$ cat config.mk
export PLATFORM = asap7
export DESIGN_NAME = up_sign_sched
export DESIGN_NICKNAME = d
export VERILOG_FILES = /design/src/rtl/up_sign_sched_pkg.sv /design/src/rtl/up_sign_edge.sv /design/src/rtl/up_sign_sched.sv
export SDC_FILE = /design/constraint.sdc
export NUM_CORES = 1
export LEC_CHECK = 0
export BUFFER_PORTS_ARGS = -buffer_cell BUFx2_ASAP7_75t_R
export CAP_MARGIN = 0
export CORE_MARGIN = 1.2
export CORE_UTILIZATION = 45
export CORNER = TC
export DETAILED_ROUTE_END_ITERATION = 8
export GPL_TIMING_DRIVEN = 0
export PLACE_DENSITY = 0.78
export RECOVER_POWER = 25
export SLEW_MARGIN = 25
export SYNTH_ARGS = -nofsm -noshare
export SYNTH_HDL_FRONTEND = slang
export SYNTH_SLANG_ARGS = --single-unit
$ cat constraint.sdc
# times in ps, capacitances in fF
create_clock -name clk -period 450 [get_ports clk]
set_clock_uncertainty 10 [all_clocks]
set_input_delay 45 -clock clk [delete_from_list [all_inputs] [get_ports clk]]
set_output_delay 45 -clock clk [all_outputs]
set_load 1 [all_outputs]
$ cat src/rtl/up_sign_sched_pkg.sv
// Shared constants and helpers for the upload-enable scheduler family.
// Holds the default slot timing and the fixed-priority grant used by the release logic.
package up_sign_sched_pkg;

  localparam int NCH_DEF   = 3;
  localparam int FAULT_IDX = NCH_DEF;
  // Widest request vector any instance can have: 8 slot channels plus fault.
  localparam int GW        = 9;

  localparam logic [15:0] SLOT_DEF_0 = 16'd1000;
  localparam logic [15:0] SLOT_DEF_1 = 16'd2000;
  localparam logic [15:0] SLOT_DEF_2 = 16'd3000;

  function automatic logic [15:0] slot_default(input int idx);
    logic [15:0] v;
    case (idx)
      0:       v = SLOT_DEF_0;
      1:       v = SLOT_DEF_1;
      default: v = SLOT_DEF_2;
    endcase
    return v;
  endfunction

  // One-hot grant: bit fidx wins outright, otherwise the lowest set bit below it.
  function automatic logic [GW-1:0] prio_grant(input logic [GW-1:0] req, input int fidx);
    logic [GW-1:0] g;
    logic          found;
    g     = '0;
    found = 1'b0;
    if (req[fidx]) begin
      g[fidx] = 1'b1;
    end else begin
      for (int i = 0; i < GW; i++) begin
        if (!found && (i < fidx) && req[i]) begin
          g[i]  = 1'b1;
          found = 1'b1;
        end
      end
    end
    return g;
  endfunction

endpackage

$ cat src/rtl/up_sign_edge.sv
// Two-flop synchroniser with a rising-edge detector on the synchronised level.
// The edge pulse is combinational from the second and third flops.
module up_sign_edge (
  input  logic clk,
  input  logic rst,
  input  logic din,
  output logic rise
);

  logic s1;
  logic s2;
  logic s3;

  always_ff @(posedge clk or posedge rst) begin
    if (rst) begin
      s1 <= 1'b0;
      s2 <= 1'b0;
      s3 <= 1'b0;
    end else begin
      s1 <= din;
      s2 <= s1;
      s3 <= s2;
    end
  end

  assign rise = s2 & ~s3;

endmodule

$ cat src/rtl/up_sign_sched.sv
// Upload-enable scheduler: per-slot timer hits plus a fault edge, released one per
// cycle in fixed priority whenever the bit strobe is low and the transmitter is idle.
module up_sign_sched
  import up_sign_sched_pkg::*;
#(
  parameter int NCH = NCH_DEF,
  parameter int TW  = 16
) (
  input  logic              clk,
  input  logic              rst,
  input  logic [TW-1:0]     t_data,
  input  logic [NCH*TW-1:0] slot_cfg,
  input  logic              clk1x_en,
  input  logic              tx_busy,
  input  logic              fault,
  output logic [NCH-1:0]    slot_en,
  output logic              fault_en,
  output logic [NCH:0]      pend,
  output logic [NCH:0]      ovr,
  input  logic [NCH:0]      ovr_clr
);

  localparam int FI = NCH;

  logic [NCH-1:0] match;
  logic [NCH-1:0] match_d;
  logic           fault_rise;
  logic [NCH:0]   hit;
  logic [NCH:0]   req;
  logic [NCH:0]   grant;
  logic [GW-1:0]  grant_full;
  logic [NCH:0]   pend_next;
  logic [NCH:0]   ovr_next;
  logic           gate;

  genvar gi;
  generate
    for (gi = 0; gi < NCH; gi++) begin : g_match
      assign match[gi] = (t_data == slot_cfg[gi*TW +: TW]);
      assign hit[gi]   = match[gi] & ~match_d[gi];
    end
  endgenerate

  up_sign_edge u_fault_edge (
    .clk  (clk),
    .rst  (rst),
    .din  (fault),
    .rise (fault_rise)
  );

  assign hit[FI] = fault_rise;

  always_comb begin
    gate       = ~clk1x_en & ~tx_busy;
    req        = pend | hit;
    grant_full = '0;
    if (gate) begin
      grant_full = prio_grant(GW'(req), FI);
    end
    grant     = grant_full[NCH:0];
    pend_next = req & ~grant;
    // A fresh hit on an already-pending request that is not served now is lost;
    // the set term is ORed last so it beats a simultaneous clear.
    ovr_next  = (ovr & ~ovr_clr) | (hit & pend & ~grant);
  end

  always_ff @(posedge clk or posedge rst) begin
    if (rst) begin
      match_d  <= '0;
      slot_en  <= '0;
      fault_en <= 1'b0;
      pend     <= '0;
      ovr      <= '0;
    end else begin
      match_d  <= match;
      slot_en  <= grant[NCH-1:0];
      fault_en <= grant[FI];
      pend     <= pend_next;
      ovr      <= ovr_next;
    end
  end

endmodule

$ cat asap7_excerpts/config.mk
# Excerpt of asap7/config.mk
# A value set with ?= is a default, which the design's own settings replace.
export DONT_USE_CELLS          = *x1p*_ASAP7* *xp*_ASAP7*
export DONT_USE_CELLS          += SDF* ICG*
export IO_PLACER_H             ?= M4
export IO_PLACER_V             ?= M5
export PLACE_DENSITY ?= 0.60
export MIN_ROUTING_LAYER       ?= M2
export MIN_CLK_ROUTING_LAYER   ?= M4
export MAX_ROUTING_LAYER       ?= M7
$ cat asap7_excerpts/tech.lef
# Excerpt of asap7/lef/asap7_tech_1x_201209.lef
LAYER M1
  TYPE ROUTING ;
  DIRECTION VERTICAL ;
  PITCH 0.036 ;
  WIDTH 0.018 ;
END M1
LAYER M2
  TYPE ROUTING ;
  DIRECTION HORIZONTAL ;
  WIDTH 0.018 ;
  PITCH 0.045 0.036 ;
END M2
LAYER M3
  TYPE ROUTING ;
  DIRECTION VERTICAL ;
  PITCH 0.036 ;
  WIDTH 0.018 ;
END M3
LAYER M4
  TYPE ROUTING ;
  DIRECTION HORIZONTAL ;
  PITCH 0.048 ;
  WIDTH 0.024 ;
END M4
LAYER M5
  TYPE ROUTING ;
  DIRECTION VERTICAL ;
  PITCH 0.048 ;
  WIDTH 0.024 ;
END M5
LAYER M6
  TYPE ROUTING ;
  DIRECTION HORIZONTAL ;
  PITCH 0.064 ;
  WIDTH 0.032 ;
END M6
LAYER M7
  TYPE ROUTING ;
  DIRECTION VERTICAL ;
  PITCH 0.064 ;
  WIDTH 0.032 ;
  TYPE ROUTING ;
  DIRECTION VERTICAL ;
END M7
# Excerpt of asap7/lef/asap7sc7p5t_28_R_1x_220121a.lef
SITE asap7sc7p5t
  CLASS CORE ;
  SIZE 0.054 BY 0.270 ;
END asap7sc7p5t
$ cat asap7_excerpts/setRC.tcl
# Excerpt of asap7/setRC.tcl
# Resistance in kohm and capacitance in fF, per um of wire. Final timing uses extracted values instead.
set_layer_rc -layer M2 -resistance 4.62311E-02 -capacitance 1.84542E-01
set_layer_rc -layer M3 -resistance 3.63251E-02 -capacitance 1.53955E-01
set_layer_rc -layer M4 -resistance 2.03083E-02 -capacitance 1.89434E-01
set_layer_rc -layer M5 -resistance 1.93005E-02 -capacitance 1.71593E-01
set_layer_rc -layer M6 -resistance 1.18619E-02 -capacitance 1.76146E-01
set_layer_rc -layer M7 -resistance 1.25311E-02 -capacitance 1.47030E-01
set_wire_rc -signal -resistance 3.23151E-02 -capacitance 1.73323E-01
set_wire_rc -clock -resistance 5.13971E-02 -capacitance 1.44549E-01
$ cat asap7_excerpts/cells.lib
/* Parts of the Liberty data used for synthesis and timing (excerpt, values as in the source).
   Cells: for some kinds of gate, the type with the most total area after synthesis (run 1). It also
   covers part of the worst setup path after layout (run 1). Some of that path's arcs have their
   delay table, with only the index points near the path's slews and loads. All files have the units
   and conditions of the first. Everything else is left out. */
/* asap7/lib/NLDM/asap7sc7p5t_INVBUF_RVT_TT_nldm_220122.lib.gz */
library (asap7sc7p5t_INVBUF_RVT_TT_nldm_211120) {
  delay_model : table_lookup;
  capacitive_load_unit (1,ff);
  leakage_power_unit : "1pW";
  time_unit : "1ps";
  voltage_unit : "1V";
  nom_temperature : 25;
  nom_voltage : 0.7;
  operating_conditions (PVT_0P7V_25C) {
    process : 1;
    temperature : 25;
    voltage : 0.7;
  }
  lu_table_template (delay_template_7x7_x1) {
    variable_1 : input_net_transition;
    variable_2 : total_output_net_capacitance;
  }
  cell (BUFx2_ASAP7_75t_R) {
    area : 0.0729;
    pin (Y) {
      direction : output;
      function : "A";
      timing () {
        related_pin : "A";
        timing_sense : positive_unate;
        timing_type : combinational;
        cell_rise (delay_template_7x7_x1) {
          index_1 ("40, 80");
          index_2 ("1.44, 2.88");
          values ( \
            "27.6291, 31.04", \
            "34.9755, 38.488" \
          );
        }
      }
    }
    pin (A) {
      direction : input;
      capacitance : 0.534279;
      rise_capacitance : 0.534279;
      fall_capacitance : 0.53423;
    }
  }
  cell (INVx1_ASAP7_75t_R) {
    area : 0.04374;
    leakage_power () {
      value : 51.1588;
    }
    pin (Y) {
      direction : output;
      function : "!A";
      timing () {
        related_pin : "A";
        timing_sense : negative_unate;
        timing_type : combinational;
        cell_rise (delay_template_7x7_x1) {
          index_1 ("10, 20, 40");
          index_2 ("2.88, 5.76");
          values ( \
            "17.3129, 28.738", \
            "21.1646, 32.4575", \
            "28.2361, 39.9619" \
          );
        }
      }
    }
    pin (A) {
      direction : input;
      capacitance : 0.619928;
      rise_capacitance : 0.619928;
      fall_capacitance : 0.619647;
    }
  }
}
/* asap7/lib/NLDM/asap7sc7p5t_SEQ_RVT_TT_nldm_220123.lib */
library (asap7sc7p5t_SEQ_RVT_TT_nldm_220123) {
  lu_table_template (delay_template_7x7) {
    variable_1 : input_net_transition;
    variable_2 : total_output_net_capacitance;
  }
  cell (DFFASRHQNx1_ASAP7_75t_R) {
    area : 0.37908;
    leakage_power () {
      value : 288.555;
    }
    pin (QN) {
      direction : output;
      function : "IQN";
      timing () {
        related_pin : "CLK";
        timing_sense : non_unate;
        timing_type : rising_edge;
        cell_fall (delay_template_7x7) {
          index_1 ("20, 40");
          index_2 ("2.88, 5.76, 11.52");
          values ( \
            "72.3062, 85.7377, 107.359", \
            "77.9739, 91.4094, 113.046" \
          );
        }
      }
    }
    pin (CLK) {
      direction : input;
      capacitance : 0.462899;
      rise_capacitance : 0.462899;
      fall_capacitance : 0.461096;
    }
    pin (D) {
      direction : input;
      capacitance : 0.561679;
      rise_capacitance : 0.561679;
      fall_capacitance : 0.558755;
    }
    pin (RESETN) {
      direction : input;
      capacitance : 0.73979;
      rise_capacitance : 0.73979;
      fall_capacitance : 0.737324;
    }
    pin (SETN) {
      direction : input;
      capacitance : 1.07945;
      rise_capacitance : 1.07724;
      fall_capacitance : 1.07945;
    }
    ff (IQN,IQNN) {
      clear : "!SETN";
      clocked_on : "CLK";
      next_state : "!D";
      preset : "!RESETN";
    }
  }
}
/* asap7/lib/NLDM/asap7sc7p5t_SIMPLE_RVT_TT_nldm_211120.lib.gz */
library (asap7sc7p5t_SIMPLE_RVT_TT_nldm_211120) {
  cell (AND5x2_ASAP7_75t_R) {
    area : 0.2916;
    leakage_power () {
      value : 161.741;
    }
    pin (Y) {
      direction : output;
      function : "(A * B * C * D * E)";
    }
    pin (A) {
      direction : input;
      capacitance : 0.997415;
      rise_capacitance : 0.99156;
      fall_capacitance : 0.997415;
    }
    pin (B) {
      direction : input;
      capacitance : 0.948971;
      rise_capacitance : 0.948971;
      fall_capacitance : 0.914831;
    }
    pin (C) {
      direction : input;
      capacitance : 0.977818;
      rise_capacitance : 0.977818;
      fall_capacitance : 0.94302;
    }
    pin (D) {
      direction : input;
      capacitance : 0.947618;
      rise_capacitance : 0.947618;
      fall_capacitance : 0.90668;
    }
    pin (E) {
      direction : input;
      capacitance : 0.934934;
      rise_capacitance : 0.934934;
      fall_capacitance : 0.895598;
    }
  }
  cell (XNOR2x2_ASAP7_75t_R) {
    area : 0.16038;
    leakage_power () {
      value : 236.537;
    }
    pin (Y) {
      direction : output;
      function : "(A * B) + (!A * !B)";
    }
    pin (A) {
      direction : input;
      capacitance : 0.972655;
      rise_capacitance : 0.968393;
      fall_capacitance : 0.972655;
    }
    pin (B) {
      direction : input;
      capacitance : 0.940348;
      rise_capacitance : 0.940348;
      fall_capacitance : 0.83577;
    }
  }
}
---- After elaboration in Yosys (flattened, before gate mapping) ----
Cells that the tools add are included.
Widths: inputs -> output; s select.
operators by class
  bitwise gates (word level) .............. 19
  eq/ne operators ......................... 3
  muxes and demuxes ....................... 11
  reduce and logical (&&, ||, !) cells .... 4
operators with widths
  kind               number
  $eq 16x16->1       3
  $and 4x4->4        4
  $mux 1             9
  $not 4->4          2
  $or 4x4->4         2
  $not 1->1          6
  $and 1x1->1        5
  $mux 4             1
  $mux 3             1
  $logic_and 1x1->1  2
  $logic_not 1->1    2
storage, ports and cells
  output and inout bits ................... 12
  input port bits ......................... 73
  logic and storage cells ................. 45
  register bits after elaboration ......... 18

---- Depth between registers and ports, before layout ----
Gate-level depths: netlist (run 1).
  depth in word-level cells ............... 19
  depth in mapped cells ................... 5
  mapped depth without buffers ............ 5

---- Hierarchy ----
Synthesis (run 1) repeated with hierarchy kept, for this count alone.
unflattened totals
  cell total of the unflattened synthesis .. 141
  area, all modules ....................... 21.914 µm²
by module, submodules not included
  module         cells an instance  area an instance (µm²)  instances  sequential area each (µm²)
  up_sign_sched  133                20.412                  1          5.686
  up_sign_edge   8                  1.502                   1          1.137

---- Worst setup path after synthesis (run 1) ----
No wires, ideal clock.
  kind .................................... input port to flip-flop
  start ................................... input t_data[10]
  end ..................................... register slot_en[2]
  required time ........................... 417.7 ps
  setup time .............................. 22.3 ps
  setup slack ............................. 220.4 ps
  stages .................................. 5
  arrival ................................. 197.3 ps
  buffers on the path ..................... 0
  cell sequence ........................... XNOR2x2 -> AND4x1 -> AND5x2 -> AO31x2 -> AND5x2
between the ends
  word-level cells in the longest chain between the ends .. 16
  elaborated cells on any way between the ends .. 20
  those cells by class .................... eq/ne (3); mux (9); bitwise (4); reduce/logical (4)
RTL lines
  item                   line                     RTL
  start, declared        up_sign_sched.sv:11      input logic [TW-1:0] t_data,
  $eq 16x16->1           up_sign_sched.sv:39      assign match[gi] = (t_data == slot_cfg[gi*TW +: TW]);
  $and 1x1->1            up_sign_sched.sv:40      assign hit[gi] = match[gi] & ~match_d[gi];
  $or 4x4->4 (*)         up_sign_sched.sv:55      req = pend | hit;
  $mux 1                 up_sign_sched_pkg.sv:34  if (!found && (i < fidx) && req[i]) begin
  $mux 1                 up_sign_sched_pkg.sv:30  if (req[fidx]) begin
  $mux 1                 up_sign_sched.sv:57      if (gate) begin
  $logic_not 1->1        up_sign_sched_pkg.sv:34
  $logic_and 1x1->1      up_sign_sched_pkg.sv:34
  $mux 1                 up_sign_sched_pkg.sv:34
  $mux 1                 up_sign_sched_pkg.sv:30
  $mux 1                 up_sign_sched.sv:57
  $logic_not 1->1        up_sign_sched_pkg.sv:34
  $logic_and 1x1->1 (*)  up_sign_sched_pkg.sv:34
  $mux 1 (*)             up_sign_sched_pkg.sv:34
  $mux 3 (*)             up_sign_sched_pkg.sv:30
  $mux 4 (*)             up_sign_sched.sv:57
  via grant_full[2]      up_sign_sched.sv:31      logic [GW-1:0] grant_full;
  end signal, assigned   up_sign_sched.sv:76      slot_en <= grant[NCH-1:0];
  end, declared          up_sign_sched.sv:16      output logic [NCH-1:0] slot_en,
The timed path passes the listed nets; every way through them passes the cells marked *. The select of a mux whose other input is x is not followed.

---- Worst setup path after layout (run 1) ----
  start ................................... register pend[1]
  end ..................................... output pend[1]
RTL lines
  item                    line                 RTL
  start, declared         up_sign_sched.sv:18  output logic [NCH:0] pend,
  start signal, assigned  up_sign_sched.sv:78  pend <= pend_next;
No word-level cell between the ends.

---- Use of the excerpt's cells after synthesis (run 1) ----
cells by type
  cell              number  total area (µm²)
  DFFASRHQNx1       18      6.823
  XNOR2x2           36      5.774
  AND5x2            7       2.041
  INVx1             19      0.831
  other types (21)  50      6.634
  all cells         130     22.103

---- Slew, load and delay along the final worst setup path (run 1) ----
Extracted parasitics: loads include the wires, and delays are computed at the effective capacitance, not at the whole load.
launch
  kind .................................... flip-flop to output port
  clock arrival at the launching flip-flop .. 44.2 ps
arc by arc
  cell         timing arc  edges       input wire delay (ps)  input transition (ps)  output load (fF)  arc delay (ps)
  DFFASRHQNx1  CLK->QN     rise->fall  0.0                    29.6                   3.06              75.7
  INVx1        A->Y        fall->rise  0.3                    39.9                   3.63              31.1
  BUFx2        A->Y        rise->rise  0.2                    40.3                   1.23              27.2
end of the path
  arrival ................................. 178.8 ps
  required time ........................... 395.0 ps
  setup slack ............................. 216.2 ps

==> results.yml, run 1 <==
run_status:
  outcome: "complete, no violations"
min_path:
  hp-start: "clk1x_en"
  holdCritPathClass: "in2reg"
floorplan:
  core_area_um2: 47.0
  start_util: 0.470
  ios: 85
  die-height_um: 9.41
  rows: 25
  die_area_um2: 88.5
  die_x_um: 9.41
synth:
  ys.flop_type: "DFFASRHQNx1"
  yosys_warnings: 1
  syn_inst: 130
  ys_seq_elements: 18
  async_flop_share: 1.00
  yosysTopAreaCell: "DFFASRHQNx1"
  synthTopCellsByCount: "36 x XNOR2x2, 19 x INVx1, 18 x DFFASRHQNx1"
  synth_area_leaders: "DFFASRHQNx1 31%, XNOR2x2 26%, XNOR2x1 9.5%"
  yosys.cell_types.count: 25
  synth_top_area_frac: 0.309
  netlist_area_um2: 22.1
  yosysMostFrequentCell: "XNOR2x2"
  ys_seq_area_frac: 0.309
  syn_avg_cell_area_um2: 0.170
sta:
  tightest_slew_ps: 148
  fmax_mhz: 4280
  slew_headroom: 0.538
  slew_violations: 0
  rsz0062_at_grt: "false"
  finalSetupViolCount: 0
  finalSetupTns_ps: 0
  hold_violations: 0
  fin_crit_sh: 0.519
  min_period_ps: 234
clocking:
  cts_tree: "built"
  clk_pin_slew_ps: 32
  cts-root-buf: "BUFx2"
  clk_latency_ps: 45
  cts_setup_buffers: 0
  ctsResizeCount: 0
  numCtsBuffers: 3
  cts_buffer_depth: 2
  cts_sinks: 18
  h-tree-depth: 1
global_route:
  grt_max_degree: 19
  first_global_vias: 1643
  track_usage: 0.0628
  overflow: 0
  grt_pass1_wl_um: 699
critical_path:
  criticalPathCategory: "reg2out"
  critPathLaunchType: "register"
  critPathRequiredTime_ps: 395
  cp-end-kind: "output pin"
  crit_arrival_ps: 179
  startpoint: "pend[1]"
  r2r_start: "pend[3]"
  crit_fanout: 5
final_layout:
  final_area_um2: 31.0
  multi_input_area_um2: 14.4
  drive_above_1_share: 0.643
  seq_area_um2: 6.82
  antennaDiodeCount: 0
  nFillCells: 257
  finalNetCount: 312
  syn_to_final_growth_pct: 40.4
routing:
  num_vias: 1524
  drt-total-wl_um: 438
  drc: 0
  avgRoutedWirePerCell_um: 1.52
  drtPass1Iterations: 2
  ant_nets: 0
  viasPerCell: 5.29
  first_iter_violations: 1
power:
  p_leak_nw: 21.5
  power.total_uw: 101
  max-vdd-ir-drop_mv: 0.849
  powerDensity_nw_per_um2: 3240
job:
  max_cap_violations: 0
placement:
  numPortBuffers: 84
  gp_congestion: 0.524
  dpl.hpwl_um: 408
  placed_area_um2: 30.4
## path summary, 6_finish.rpt
check / to / slack, ps / cells past startpoint
worst max-delay path: pend[1] / 216 / 2
worst min-delay path: fault_en / 6 / 3
worst max register to register: ovr[1] / 220 / 4
worst min register to register: u_fault_edge.s2 / 36 / 1
max in group asynchronous: match_d[2] / 381 / 2
min in group asynchronous: slot_en[0] / 20 / 2
## metrics by stage
stage	std cells	hold WS, ps	utilization	setup WS [ps]
6_report	288	6.49	0.660	216
5_1_grt	288	4.48	0.660	208
4_1_cts	287	0.325	0.659	215
3_5_place_dp	281	37.4	0.647	187
3_3_place_gp	281	37.1	0.647	187
2_1_floorplan	147	24.6	-	220
## state kept, by name (all words and copies together) (netlist names)
register         count
slot_en              3
match_d              3
u_fault_edge.s2      1
fault_en             1
u_fault_edge.s1      1
u_fault_edge.s3      1
ovr                  4
pend                 4
## per-layer routing
layer | global-route usage | routed length [um] | up-vias
M6 | 0 | 0 | 2
M1 | - | - | 616
M7 | 0 | 0 | -
M4 | 0.0537 | 77 | 45
M2 | 0.106 | 142 | 743
M3 | 0.115 | 180 | 112
M5 | 0.0376 | 37 | 6
## where the power goes
part / total, mW / internal [mW] / switching (mW)
clock network: 0.0287 / 0.0143 / 0.0144
registers: 0.0305 / 0.0297 / 0.000770
logic: 0.0414 / 0.0255 / 0.0159
total: 0.101 / 0.0695 / 0.0311
## cell families (layout without fill, tap and decap cells)
family | after synthesis | in the layout | synth area share
xor+xnor | 48 | 48 | 0.356
other cells | 1 | 18 | 0.00198
compound gates | 14 | 14 | 0.0943
buf+inv | 19 | 110 | 0.0376
simple gates | 30 | 30 | 0.201
flops | 18 | 18 | 0.309
## cell type report
cell class	instances	share of cell area
tie cells	18	0.0254
multi-input cells	92	0.464
flip-flops and latches	18	0.220
clock buffers	4	0.0127
repair buffers	87	0.204
well taps	50	0.0470
inverters	19	0.0268
## timing repair
item                       4_1_cts  5_1_grt
setup endpoints to repair        0        0
hold buffers                     2        1
hold endpoints to repair         2        1
## cell usage in the layout, fill, tap and decap left out
cell type,n
AND5x2,7
OA21x2,4
BUFx2,90
OR2x2,1
NAND2x1,2
XNOR2x1,12
OA22x2,1
AOI21x1,1
AO31x2,3
OR4x1,1
AND3x4,1
AND2x2,4
BUFx8,1
NOR2x1,3
AND4x1,6
INVx1,19
OR3x1,1
OA31x2,1
AND3x1,1
OA211x2,1
DFFASRHQNx1,18
TIEHIx1,18
AND4x2,1
AO32x2,2
NAND3x1,2
XNOR2x2,36
OAI21x1,1
## critical path, cell delays in order, from the launching register on
cell	delay, ps
DFFASRHQNx1	76
INVx1	31
BUFx2	27
Power figures use the tool's default switching activity.
==> run 2: changes to the inputs <==
--- a/config.mk
+++ b/config.mk
@@ -8,7 +8,7 @@
 export BUFFER_PORTS_ARGS = -buffer_cell BUFx2_ASAP7_75t_R
 export CAP_MARGIN = 0
 export CORE_MARGIN = 1.2
-export CORE_UTILIZATION = 45
+export CORE_UTILIZATION = 43
 export CORNER = TC
 export DETAILED_ROUTE_END_ITERATION = 8
 export GPL_TIMING_DRIVEN = 0
==> constraint.sdc (replaced) <==
# times in ps, capacitances in fF
create_clock -name clk -period 210 [get_ports clk]
set_clock_uncertainty 10 [all_clocks]
set_input_delay 21 -clock clk [delete_from_list [all_inputs] [get_ports clk]]
set_output_delay 21 -clock clk [all_outputs]
set_load 1 [all_outputs]
==> run 2 against run 1 <==
Net effect:
- the run now ends with negative setup slack unresolved
- critical endpoint is now ovr[1]
- cell count increased by 5.2%
- non-clock buffer count up 16
- worst setup slack lost 220 ps
- critical path depth increased by 2
- register-to-register slack worse by 230 ps
- first-iteration DRC count increased to 39 times the previous value
- power is 100% higher
- combinational power increased by 130%
- sequential share of layout area down 0.76 points
==> results.yml, run 2 (synthesis gave the netlist of run 1 again) <==
power:
  power.total_uw: 205
  max-vdd-ir-drop_mv: 1.65
  p_leak_nw: 22.8
  powerDensity_nw_per_um2: 6380
routing:
  ant_nets: 0
  num_vias: 1589
  drc: 0
  drt-m2-wl_um: 147
  drt-total-wl_um: 478
  viasPerCell: 5.24
  wl_m4_um: 87
  wl_m3_um: 200
  drtPass1Iterations: 4
  first_iter_violations: 39
  avgRoutedWirePerCell_um: 1.58
min_path:
  holdCritPathClass: "in2reg"
job:
  max_cap_violations: 0
floorplan:
  die-height_um: 9.57
  die_area_um2: 91.6
  start_util: 0.463
  ios: 85
  core_area_um2: 47.7
  die_x_um: 9.57
  rows: 25
critical_path:
  critical_path.top_delay_family: "compound AO/OA/AOI/OAI gates"
  cp_slowest_cell: "DFFASRHQNx1"
  crit_chain: "OA211x2 -> NAND2x1 -> AO31x2 -> AO32x2"
  criticalPathCategory: "reg2reg"
  critPathLaunchType: "register"
  critPathRequiredTime_ps: 227
  cp-end-kind: "register"
  crit_arrival_ps: 233
  crit_fanout: 5
  critical-path-max-stage-delay_ps: 65
  crit_buf_inv: 0
final_layout:
  antennaDiodeCount: 0
  drive_above_1_share: 0.668
  layout_commonest_cell: "BUFx2"
  reg.largest.list: "ovr (4), pend (4)"
  final_util: 0.673
  final_area_um2: 32.1
  finalNetCount: 328
  layout_common_cells: "99 x BUFx2, 36 x XNOR2x2, 18 x INVx1, 18 x DFFASRHQNx1, 18 x TIEHIx1"
  syn_to_final_growth_pct: 45.5
placement:
  pre_cts_ws_ps: -30.3
  placed_area_um2: 30.4
  numPortBuffers: 84
  dpl.hpwl_um: 427
  gp_congestion: 0.529
global_route:
  grt_pass1_wl_um: 754
  grt_max_degree: 19
  first_global_vias: 1730
  track_usage: 0.0661
  overflow: 0
clocking:
  clk_pin_slew_ps: 29
  cts_buffer_depth: 2
  cts-root-buf: "BUFx2"
  numCtsBuffers: 3
  h-tree-depth: 1
  cts_tree: "built"
  clk_latency_ps: 44
  cts_sinks: 18
sta:
  finalSetupTns_ps: -11.3
  slew_headroom: 0.508
  min_period_ps: 216
  slew_violations: 0
  finalSetupViolCount: 2
  tightest_slew_ps: 157
  fmax_mhz: 4630
  rsz0062_at_grt: "true"
  fin_crit_sh: 1.03
  hold_violations: 0
  fin_ws_ps: -5.85
run_status:
  outcome: "complete, but fails checks"
  violations: "negative setup slack"
run 2: cell types whose count changed in the layout (fill, tap and decap cells not counted):
cell / previous run / this run
BUFx2: 90 / 99
BUFx3: 0 / 7
BUFx8: 1 / 0
INVx1: 19 / 18
INVx2: 0 / 1
run 2: stage by stage:
step	hold slack [ps]	instances
after floorplan	0.624	147
after global placement	16.5	281
after detailed placement	16.5	281
after CTS	2.25	301
after global routing	0.454	303
final	2.00	303
run 2: cell type report:
cell class	count	area (um^2)
inverter	19	0.846
tie	18	0.787
timing repair buffer	103	7.61
sequential	18	6.82
tap	50	1.46
clock buffer	3	0.219
multi-input combinational	92	14.4
fill	260	15.6
run 2: power by group:
part / switching [mW] / internal [mW]
Combinational: 0.0367 / 0.0598
Sequential: 0.00127 / 0.0638
Clock: 0.0286 / 0.0149
run 2: repair_timing:
item	4_1_cts	5_1_grt
endpoints found under the setup margin	4	6
pin swaps	3	4
resized for setup	1	1
cloned	0	0
hold buffers	13	0
endpoints found under the hold margin	23	0
setup buffers	4	2
run 2: worst paths after layout:
check	start	end	slack [ps]	cells after the start
worst max-delay path	pend[3]	ovr[1]	-6	4
worst min-delay path	ovr_clr[3]	ovr[3]	2	4
max in group asynchronous	rst	ovr[2]	142	3
worst min register to register	u_fault_edge.s1	u_fault_edge.s2	38	1
worst max register to register	pend[3]	ovr[1]	-6	4
min in group asynchronous	rst	slot_en[1]	15	3
run 2: worst register-to-register path, delay by kind of cell, from the launching register on:
family	cells	stage delay, ps
and+or+nand+nor	1	15
AOI/OAI and AO/OA	3	109
DFF	1	65
run 2: routing by layer:
metal  track usage  vias up  share of wire
M2           0.114      794           0.31
M4          0.0562       32           0.18
M1               -      650              -
M6               0        0              0
M5          0.0389        0          0.088
M7               0        -              0
M3           0.120      113           0.42
